===== src/rtl/fft_output_reorder.sv =====
`default_nettype none
// ============================================================================
// Module   : fft_output_reorder
// Function : Captures a 16-bin FFT frame in one beat. Streams it out in natural
//            bin order, undoing the butterfly bit-reversal.
// Revision : 1.0 - initial release
// ============================================================================
module fft_output_reorder #(
    parameter int DW     = 32,
    parameter bit BITREV = 1'b1
) (
    input  logic             clk,
    input  logic             rst_n,
    input  logic             in_valid,
    output logic             in_ready,
    input  logic [16*DW-1:0] in_real,
    input  logic [16*DW-1:0] in_imag,
    output logic             out_valid,
    input  logic             out_ready,
    output logic [DW-1:0]    out_real,
    output logic [DW-1:0]    out_imag,
    output logic [3:0]       out_index,
    output logic             out_last,
    output logic             frame_done
);

    localparam logic [0:0] S_IDLE   = 1'b0;
    localparam logic [0:0] S_STREAM = 1'b1;

    logic [0:0]    r_state;
    logic [0:0]    w_state_nxt;
    logic [DW-1:0] r_bank_re [16];
    logic [DW-1:0] r_bank_im [16];
    logic [3:0]    r_cnt;
    logic          r_frame_done;
    logic [3:0]    w_rd_idx;
    logic          w_capture;
    logic          w_accept;
    logic          w_last_accept;

    generate
        if (BITREV) begin : g_bitrev
            assign w_rd_idx = {r_cnt[0], r_cnt[1], r_cnt[2], r_cnt[3]};
        end else begin : g_natural
            assign w_rd_idx = r_cnt;
        end
    endgenerate

    assign w_capture     = in_valid & in_ready;
    assign w_accept      = (r_state == S_STREAM) & out_ready;
    assign w_last_accept = w_accept & (r_cnt == 4'hF);
    assign frame_done    = r_frame_done;

    always_ff @(posedge clk or negedge rst_n) begin
        if (!rst_n) begin
            r_state <= S_IDLE;
        end else begin
            r_state <= w_state_nxt;
        end
    end

    always_comb begin
        w_state_nxt = r_state;
        case (r_state)
            S_IDLE:   if (w_capture) w_state_nxt = S_STREAM;
            S_STREAM: if (w_last_accept && !in_valid) w_state_nxt = S_IDLE;
            default:  w_state_nxt = S_IDLE;
        endcase
    end

    // in_ready in STREAM only opens while bin 15 is being accepted, so a new
    // frame lands exactly as the old one finishes.
    always_comb begin
        in_ready  = 1'b0;
        out_valid = 1'b0;
        out_index = 4'd0;
        out_last  = 1'b0;
        out_real  = '0;
        out_imag  = '0;
        case (r_state)
            S_IDLE: begin
                in_ready = 1'b1;
            end
            S_STREAM: begin
                out_valid = 1'b1;
                out_index = r_cnt;
                out_last  = (r_cnt == 4'hF);
                out_real  = r_bank_re[w_rd_idx];
                out_imag  = r_bank_im[w_rd_idx];
                in_ready  = (r_cnt == 4'hF) & out_ready;
            end
            default: begin
                in_ready = 1'b0;
            end
        endcase
    end

    always_ff @(posedge clk or negedge rst_n) begin
        if (!rst_n) begin
            for (int i = 0; i < 16; i++) begin
                r_bank_re[i] <= '0;
                r_bank_im[i] <= '0;
            end
            r_cnt        <= 4'd0;
            r_frame_done <= 1'b0;
        end else begin
            r_frame_done <= w_last_accept;
            if (w_capture) begin
                for (int i = 0; i < 16; i++) begin
                    r_bank_re[i] <= in_real[i*DW +: DW];
                    r_bank_im[i] <= in_imag[i*DW +: DW];
                end
                r_cnt <= 4'd0;
            end else if (w_accept) begin
                r_cnt <= r_cnt + 4'd1;
            end
        end
    end

endmodule
`default_nettype wire

===== config.mk =====
export PLATFORM = asap7
export DESIGN_NAME = fft_output_reorder
export DESIGN_NICKNAME = d
export VERILOG_FILES = /design/src/rtl/fft_output_reorder.sv
export SDC_FILE = /design/constraint.sdc
export NUM_CORES = 1
export LEC_CHECK = 0
export BUFFER_PORTS_ARGS = -buffer_cell BUFx2_ASAP7_75t_R
export CAP_MARGIN = 20
export CORE_MARGIN = 1
export CORE_UTILIZATION = 45
export CORNER = BC
export DETAILED_ROUTE_END_ITERATION = 12
export GPL_ROUTABILITY_DRIVEN = 0
export PLACE_DENSITY = 0.66
export SLEW_MARGIN = 20
export SYNTH_ARGS = -nofsm -noshare
export SYNTH_HDL_FRONTEND = slang
export SYNTH_SLANG_ARGS = --single-unit
export TNS_END_PERCENT = 50

===== constraint.sdc =====
# times in ps, capacitances in fF
create_clock -name clk -period 250 [get_ports clk]
set_clock_uncertainty 15 [all_clocks]
set_input_delay 25 -clock clk [delete_from_list [all_inputs] [get_ports clk]]
set_output_delay 25 -clock clk [all_outputs]
set_load 5 [all_outputs]

# After elaboration in Yosys (flattened, before gate mapping)
# Index checks and enable logic that the tools add are counted.
[op_classes] n_addsub=1 order_cmp=1 eq_ne=1 mux=17 bitwise_logic=6 n_reduce_logical=3
[op_table] operator="binary-select mux 32 bit (select 4 bit)" count=2
[op_table] operator="2-to-1 mux 32 bit" count=6
[op_table] operator="2-to-1 mux 4 bit" count=3
[op_table] operator="greater-or-equal comparator 5 bit, second input constant" count=1
[op_table] operator="inverter 4 -> 5 bit" count=1
[op_table] operator="adder 4 x 1 -> 4 bit, second input constant" count=1
[op_table] operator="bitwise AND 1 bit" count=4
[op_table] operator="equality test 4 bit, second input constant" count=1
[op_table] operator="2-to-1 mux 1 bit" count=4
[op_table] operator="one-hot mux 1 bit (2 select lines)" count=2
[op_table] operator="nonzero test 2 bit" count=1
[op_table] operator="logical AND 1 bit" count=1
[op_table] operator="logical NOT 1 bit" count=1
[op_table] operator="inverter 1 bit" count=1
[totals] reg_bits=1030 inputBits=1028 out_inout_bits=72 elab_cells=64

# Logic depth before layout (Yosys ltp)
# Gate-level depths: netlist of the first run.
[logic_depth] ltp_word=6 mapped_depth=8 ltp_nobuf=5

# Worst setup path after synthesis of the first run
# No wires, ideal clock.
[synth_path] path_type="register to output" startpoint="reg r_cnt[3]" endpoint="out out_real[28]" arrival_time_ps=204.9 required_ps=210.0 slack_ps=5.1 stages_incl_launch_ff=8 path_buffers=2 path_cell_list="DFFASRHQNx1 BUFx2 INVx1 AND2x2 BUFx2 OA211x2 OR4x1 AO222x2"
[synth_between] elab_chain_len=5
[synth_rtl] element="start, declared" line="34" text="logic [3:0] r_cnt;"
[synth_rtl] element="start signal, assigned" line="115" text="r_cnt <= r_cnt + 4'd1;"
[synth_rtl] element="inverter 4 -> 5 bit (not written as such)" line="88" text="out_real = r_bank_re[w_rd_idx];"
[synth_rtl] element="binary-select mux 32 bit (select 4 bit)" line="88"
[synth_rtl] element="2-to-1 mux 32 bit (not written as such) (2 in series)" line="88"
[synth_rtl] element="2-to-1 mux 32 bit" line="80" text="case (r_state)"
[synth_rtl] element="end, declared" line="20" text="output logic [DW-1:0] out_real,"
# Every way passes these cells. The select of a mux whose other input is x is not followed.

# Worst setup path after layout of the first run
[layout_path] startpoint="reg r_cnt[3]" endpoint="out out_imag[13]"
[layout_between] elab_chain_len=5
[layout_rtl] element="inverter 4 -> 5 bit (not written as such)" line="89" text="out_imag = r_bank_im[w_rd_idx];"
[layout_rtl] element="binary-select mux 32 bit (select 4 bit)" line="89"
[layout_rtl] element="2-to-1 mux 32 bit (not written as such) (2 in series)" line="89"
[layout_rtl] element="2-to-1 mux 32 bit" line="80"
[layout_rtl] element="end, declared" line="21" text="output logic [DW-1:0] out_imag,"
# Every way passes these cells. The select of a mux whose other input is x is not followed.

==> metrics.csv, run 1 <==
metric;value;unit
worst setup margin;-161;ps
Power Dens Cells;34700;nW/µm²
crit share post-route;164;%
Initial DRC Count;2590;
largest net degree at the start of global routing;110;
final instance area;1220;µm²
most frequent cells after synthesis;OA21x2 (1152), DFFASRHQNx1 (1030), NAND2x1 (1026);
row count;153;
wire length of the first global-routing pass;38600;µm
Reg clk slew, reported paths;17;ps
post-route ant nets;0;
GRT Util Overall;16.5;%
DRC Markers;0;
core box area;1720;µm²
Post-synth ARST share;100;%
Fin. Hold Viols;669;
Crit Path Max Fanout;70;
outcome;complete, but fails checks;
synth warn;1;
clock tree sinks;1030;
uppermost routed layer;M7;
failing checks;hold timing, setup timing;
CTS buffer count;55;
Die Wd;43.6;µm
Detailed Place HPWL;19700;µm
Setup Viol. Count Final;1095;
vias in the first global route;63000;
starting density of the core;45.3;%
Setup CP Type;flop to output pin;
Critical Path RT;210;ps
max cap viols;0;
P&R area growth vs syn;57.3;%
PortBufs;1099;
Slew @ Worst Pin;266;ps
wire length per cell;2.83;µm
worst hold slack;-42.1;ps
leakage;0.662;µW
most frequent cell after synthesis;OA21x2;
Min-Delay Path Class;input pin to flop;
Die Span Y;43.6;µm
DP Cell Count;7793;
Worst slew margin;17.0;%
layout cell share with drive strength beyond 1;61.3;%
Via density;7.33;
worst-path cell chain;BUFx3 -> INVx3 -> BUFx3 -> BUFx12f -> AO21x1 -> AO222x2 -> BUFx2;
Place WS;-52.4;ps
htree depth;2;
max-slew violation count;0;
M3 WL;16600;µm
Achievable Freq;2430;MHz
peak supply drop;0.0168;V
#FFs+latches synth;1030;
Fill cells;6783;
placed inst area;922;µm²
post-synthesis sequential area ratio;50.2;%
share of the synthesized area in the top cell type;50.2;%
worst-skew pair later-pin latency;86;ps
CTS root buf;BUFx8;
deepest clock path buffer count;3;
CP endpoint kind;output pin;
GRT overflow;0;
Syn Area/Cell;0.144;µm²
Vias;84100;
Yosys cell types;21;
Crit path arrival time;371;ps
ys flop type;DFFASRHQNx1;
Sequential Area;390;µm²
Post-Synthesis Cells;5382;
Die ar.;1900;µm²
# diodes;0;
Final min period;411;ps
Crit-path slowest cell;AO21x1;
leading post-synthesis cells by cell area;DFFASRHQNx1 (50%), OA21x2 (15%), NAND2x1 (12%);
1st-pass router iterations;5;
post-route setup TNS;-60602;ps
RSZ-0062 raised after global routing;true;
leading area contributor after synthesis;DFFASRHQNx1;
I/O pin count;1100;
non-filler cells, final;11500;
M4 wire length;5580;µm
area of the multi-input gates;330;µm²
nets@finish;12100;
Mapped Area;777;µm²
Critical Path Start Type;flop;
drt total wl;32500;µm
TritonCTS clock tree;built;
slowest stage delay, CP;48;ps
DRT M2 WL;8310;µm
worst path buffer plus inverter count;5;
cell mode on critical path;BUFx3;
Worst path top cell family by delay;compound AO/OA/AOI/OAI gates;
==> repair_timing <==
item / in CTS / in global routing
setup endpoints to repair: 1096 / 1095
cloned: 12 / 17
setup buffers: 14 / 25
gates resized for setup: 229 / 118
hold buffers: 1586 / 1914
endpoints found under the hold margin: 1628 / 1030
pin swaps: 41 / 64
==> area by class of cell <==
class	instances	area share (%)
clock buffer	84	1.81
clock inverter	20	0.186
inverter	519	1.86
multi-input combinational	3357	27.0
sequential	1030	31.9
tap	383	0.913
tie	1030	3.68
timing repair buffer	5042	32.6
==> state kept, by name (all words and copies together) (netlist names) <==
name / count
r_cnt: 4
r_bank_im: 512
r_state: 1
frame_done: 1
r_bank_re: 512
==> kinds of logic after synthesis <==
family | synth area share (%)
other | 0.00563
buffers and inverters | 7.44
DFF | 50.2
xor gates and xnor gates | 0.0619
AOI/OAI and AO/OA | 29.6
and+or+nand+nor | 12.6
==> layer usage <==
layer / vias up / GRT usage, %
M1: 28400 / -
M4: 1488 / 6.28
M5: 76 / 3.71
M2: 44000 / 34.9
M6: 4 / 0
M3: 10100 / 35.7
M7: - / 0
==> power breakdown <==
| group | switching, µW | internal (µW) | leakage (µW) | total [µW] |
|---|---|---|---|---|
| Combinational | 11000 | 13200 | 0.513 | 24100 |
| Sequential | 2090 | 11200 | 0.126 | 13300 |
| Clock | 2380 | 2570 | 0.0234 | 4950 |
==> through the flow <==
step	power (µW)	hold WS, ps	util [%]
2_1_floorplan	29500	-6.90	-
3_3_place_gp	33700	18.6	53.8
3_5_place_dp	33800	16.9	53.8
4_1_cts	40200	-68.1	62.6
5_1_grt	43100	-48.4	71.3
6_report	42400	-42.1	71.3
==> placed cells by master (no fill, tap or decap), types with 2 or more instances in the layout <==
cell type       n
AND2x2          6
AND3x1          3
AND3x2          2
AO21x1        638
AO21x2          5
AO222x2        64
BUFx10          3
BUFx12         13
BUFx12f        52
BUFx16f        53
BUFx2        4554
BUFx3         190
BUFx4           2
BUFx4f         26
BUFx6f        216
BUFx8          16
DFFASRHQNx1  1030
INVx1         518
INVx3          10
INVx4           3
INVx5           5
NAND2x1      1013
NAND2x2        14
NOR2x1          3
NOR2x2          2
OA211x2       384
OA21x2       1152
OR4x1          50
OR4x2          14
TIEHIx1      1030
XNOR2x2         3
==> final timing paths <==
check                      slack [ps]  cells past startpoint             end      startpoint
setup / recovery                 -161                      7    out_imag[13]        r_cnt[3]
hold / removal                    -42                      4  r_bank_im[386]     in_imag[98]
setup reg to reg                  -74                     12  r_bank_im[332]        r_cnt[2]
hold reg to reg                    35                      2  r_bank_im[225]  r_bank_im[225]
max in group asynchronous          74                      8   r_bank_im[59]           rst_n
min in group asynchronous           5                      6  r_bank_im[288]           rst_n
==> worst min-delay path, delay by kind of cell <==
family                 cells  cell delay (ps)
buffers and inverters      3               36
AOI/OAI and AO/OA          1               16
Power figures use the tool's default switching activity.
==> inputs of run 2 (changes only) <==
--- a/config.mk
+++ b/config.mk
@@ -12,7 +12,7 @@
 export CORNER = BC
 export DETAILED_ROUTE_END_ITERATION = 12
 export GPL_ROUTABILITY_DRIVEN = 0
-export PLACE_DENSITY = 0.66
+export PLACE_DENSITY = 0.65
 export SLEW_MARGIN = 20
 export SYNTH_ARGS = -nofsm -noshare
 export SYNTH_HDL_FRONTEND = slang
==> metrics.csv, run 2 (synthesized netlist as in run 1, its figures left out) <==
metric;value;unit;change
outcome;complete, but fails checks;;unchanged
failing checks;hold timing, setup timing;;unchanged
max-slew violation count;0;;unchanged
M4 Usage GRT;6.95;%;was 6.28%
largest net degree at the start of global routing;85;;was 110
htree depth;2;;unchanged
Reg power frac;31.1;%;was 31.4%
GRT overflow;0;;unchanged
Worst path top cell family by delay;buffers and inverters;;was compound AO/OA/AOI/OAI gates
1st-pass router iterations;5;;unchanged
Reg clk slew, reported paths;20;ps;was 17 ps
placed inst area;922;µm²;about the same
Critical Path Start Type;flop;;unchanged
R2R Path Start;r_cnt[2];;unchanged
Final min period;381;ps;was 411 ps
final instance area;1240;µm²;was 1220 µm²
cell mode on critical path;BUFx12f;;was BUFx3
hold path endpoint;r_bank_im[17];;was r_bank_im[386]
Comb pwr share;57.7;%;was 57.0%
Critical Path RT;210;ps;about the same
core box area;1720;µm²;unchanged
# diodes;0;;unchanged
drt total wl;33200;µm;was 32500 µm
Setup CP Type;flop to output pin;;unchanged
PortBufs;1099;;unchanged
Detailed Place HPWL;19700;µm;about the same
crit path launch;r_cnt[2];;was r_cnt[3]
DRC Markers;0;;unchanged
Achievable Freq;2620;MHz;was 2430 MHz
Initial DRC Count;2409;;was 2590
peak supply drop;0.0141;V;was 0.0168 V
worst hold slack;-41.5;ps;was -42.1 ps
GRT M2 Usage;34.5;%;was 34.9%
clock tree sinks;1030;;unchanged
TritonCTS clock tree;built;;unchanged
CTS buffer count;55;;unchanged
Largest regs;r_bank_im: 512 flops, r_bank_re: 512 flops, r_cnt: 4 flops;;unchanged
leakage;0.693;µW;was 0.662 µW
Vias;84500;;was 84100
Worst Hold Launch;in_imag[497];;was in_imag[98]
max cap viols;0;;unchanged
GR peak layer;M3;;unchanged
RSZ-0062 raised after global routing;true;;unchanged
CTS root buf;BUFx8;;unchanged
GRT Util Overall;16.6;%;was 16.5%
Worst Hold Path Cells;4;;unchanged
internal power contribution;27300;µW;was 27000 µW
Power Dens Cells;34600;nW/µm²;was 34700 nW/µm²
CP endpoint kind;output pin;;unchanged
worst-skew pair later-pin latency;85;ps;was 86 ps
worst reg2reg endpoint;r_bank_re[487];;was r_bank_im[332]
wire length of the first global-routing pass;38700;µm;was 38600 µm
deepest clock path buffer count;3;;unchanged
post-route ant nets;0;;unchanged
Slew @ Worst Pin;234;ps;was 266 ps
most common cell after layout, fill and taps aside;BUFx2;;unchanged
Crit-path slowest cell;DFFASRHQNx1;;was AO21x1
wire length per cell;2.88;µm;was 2.83 µm
row count;153;;unchanged
crit share post-route;153;%;was 164%
Die Wd;43.6;µm;unchanged
slowest stage delay, CP;47;ps;was 48 ps
Min-Delay Path Class;input pin to flop;;unchanged
worst path buffer plus inverter count;5;;unchanged
R2R cell count;13;;was 12
Crit path arrival time;341;ps;was 371 ps
Fin. Hold Viols;667;;was 669
worst setup margin;-131;ps;was -161 ps
nets@finish;12100;;about the same
layout cell share with drive strength beyond 1;61.7;%;was 61.3%
Sw Ratio;36.2;%;was 36.4%
Via density;7.34;;was 7.33
starting density of the core;45.3;%;unchanged
Worst slew margin;27.0;%;was 17.0%
Die ar.;1900;µm²;unchanged
Sw Pwr;15500;µW;was 15400 µW
Clk pwr share;11.3;%;was 11.7%
R2R Setup Slk;-79;ps;was -74 ps
P&R area growth vs syn;59.5;%;was 57.3%
Setup Viol. Count Final;1097;;was 1095
vias in the first global route;63700;;was 63000
Crit Path Max Fanout;17;;was 70
Die Span Y;43.6;µm;unchanged
most frequent cells in the layout;BUFx2 (4551), OA21x2 (1152), DFFASRHQNx1 (1030), TIEHIx1 (1030), NAND2x1 (991);;was BUFx2 (4554), OA21x2 (1152), DFFASRHQNx1 (1030), TIEHIx1 (1030), NAND2x1 (1013)
I/O pin count;1100;;unchanged
worst-path cell chain;BUFx6f -> BUFx12f -> BUFx12f -> BUFx12f -> NAND2x1 -> OA211x2 -> OR4x1 -> AO222x2 -> BUFx6f;;was BUFx3 -> INVx3 -> BUFx3 -> BUFx12f -> AO21x1 -> AO222x2 -> BUFx2
M3 Track Usage GR;35.4;%;was 35.7%
[run 2: power groups by stage]
stage / logic, µW / clock network [µW] / registers, µW
finish: 24700 / 4830 / 13300
global route: 25300 / 4940 / 13400
CTS: 22800 / 4780 / 13200
detailed placement: 20500 / 0 / 13300
global placement: 20400 / 0 / 13300
floorplan: 16400 / 0 / 13000
[run 2: metal layers]
layer	wire length, µm	up-vias	part of all wire [%]
M1	-	28500	-
M3	16800	10200	50
M4	5730	1587	17
M2	8440	44100	25
M5	2160	91	6.5
M6	81	8	0.24
M7	19	-	0.057
[run 2: layout make-up]
class,instances,area [µm²]
Tap cell,383,11.2
Sequential cell,1030,390
Clock inverter,16,1.39
Tie cell,1030,45.1
Inverter,519,22.7
Clock buffer,85,22.0
Timing Repair Buffer,5101,415
Fill cell,6763,476
Multi-Input combinational cell,3357,331
[run 2: timing repair]
action                                   CTS  global route
gates resized for setup                  377           188
pin swaps                                123            75
endpoints found under the hold margin   1686          1029
cloned                                    37            39
setup buffers                             16            27
endpoints found under the setup margin  1073          1098
hold buffers                            1590          1923
[run 2: how the worst max path moves through the flow]
stage,to,slack [ps],cells past startpoint
floorplan,out_real[28],5,7
detailed placement,out_real[27],-44,8
CTS,out_imag[24],-131,9
finish,out_imag[18],-131,9
global placement,out_real[27],-43,8
global route,out_real[10],-142,7
[run 2: worst register-to-register path, stage by stage (launching register included)]
cell         delay [ps]
DFFASRHQNx1          47
BUFx3                21
BUFx12f              19
BUFx12f              21
NOR3x2               14
AO31x2               19
BUFx3                15
NAND2x2              17
BUFx12f              20
BUFx6f               14
BUFx12f              14
BUFx12f              24
BUFx6f               40
OA21x2               16
[run 2: metrics by stage]
| stage | setup TNS (ps) | util, % | instances | total power, µW | worst slack (ps) |
|---|---|---|---|---|---|
| CTS | -43257 | 63.1 | 9533 | 40800 | -131 |
| global route | -71908 | 72.2 | 11500 | 43600 | -142 |
| global placement | -17528 | 53.7 | 7789 | 33700 | -42.5 |
| detailed placement | -18341 | 53.7 | 7789 | 33800 | -43.6 |
| finish | -63262 | 72.2 | 11500 | 42900 | -131 |
| floorplan | 0 | - | 6411 | 29500 | 5.14 |
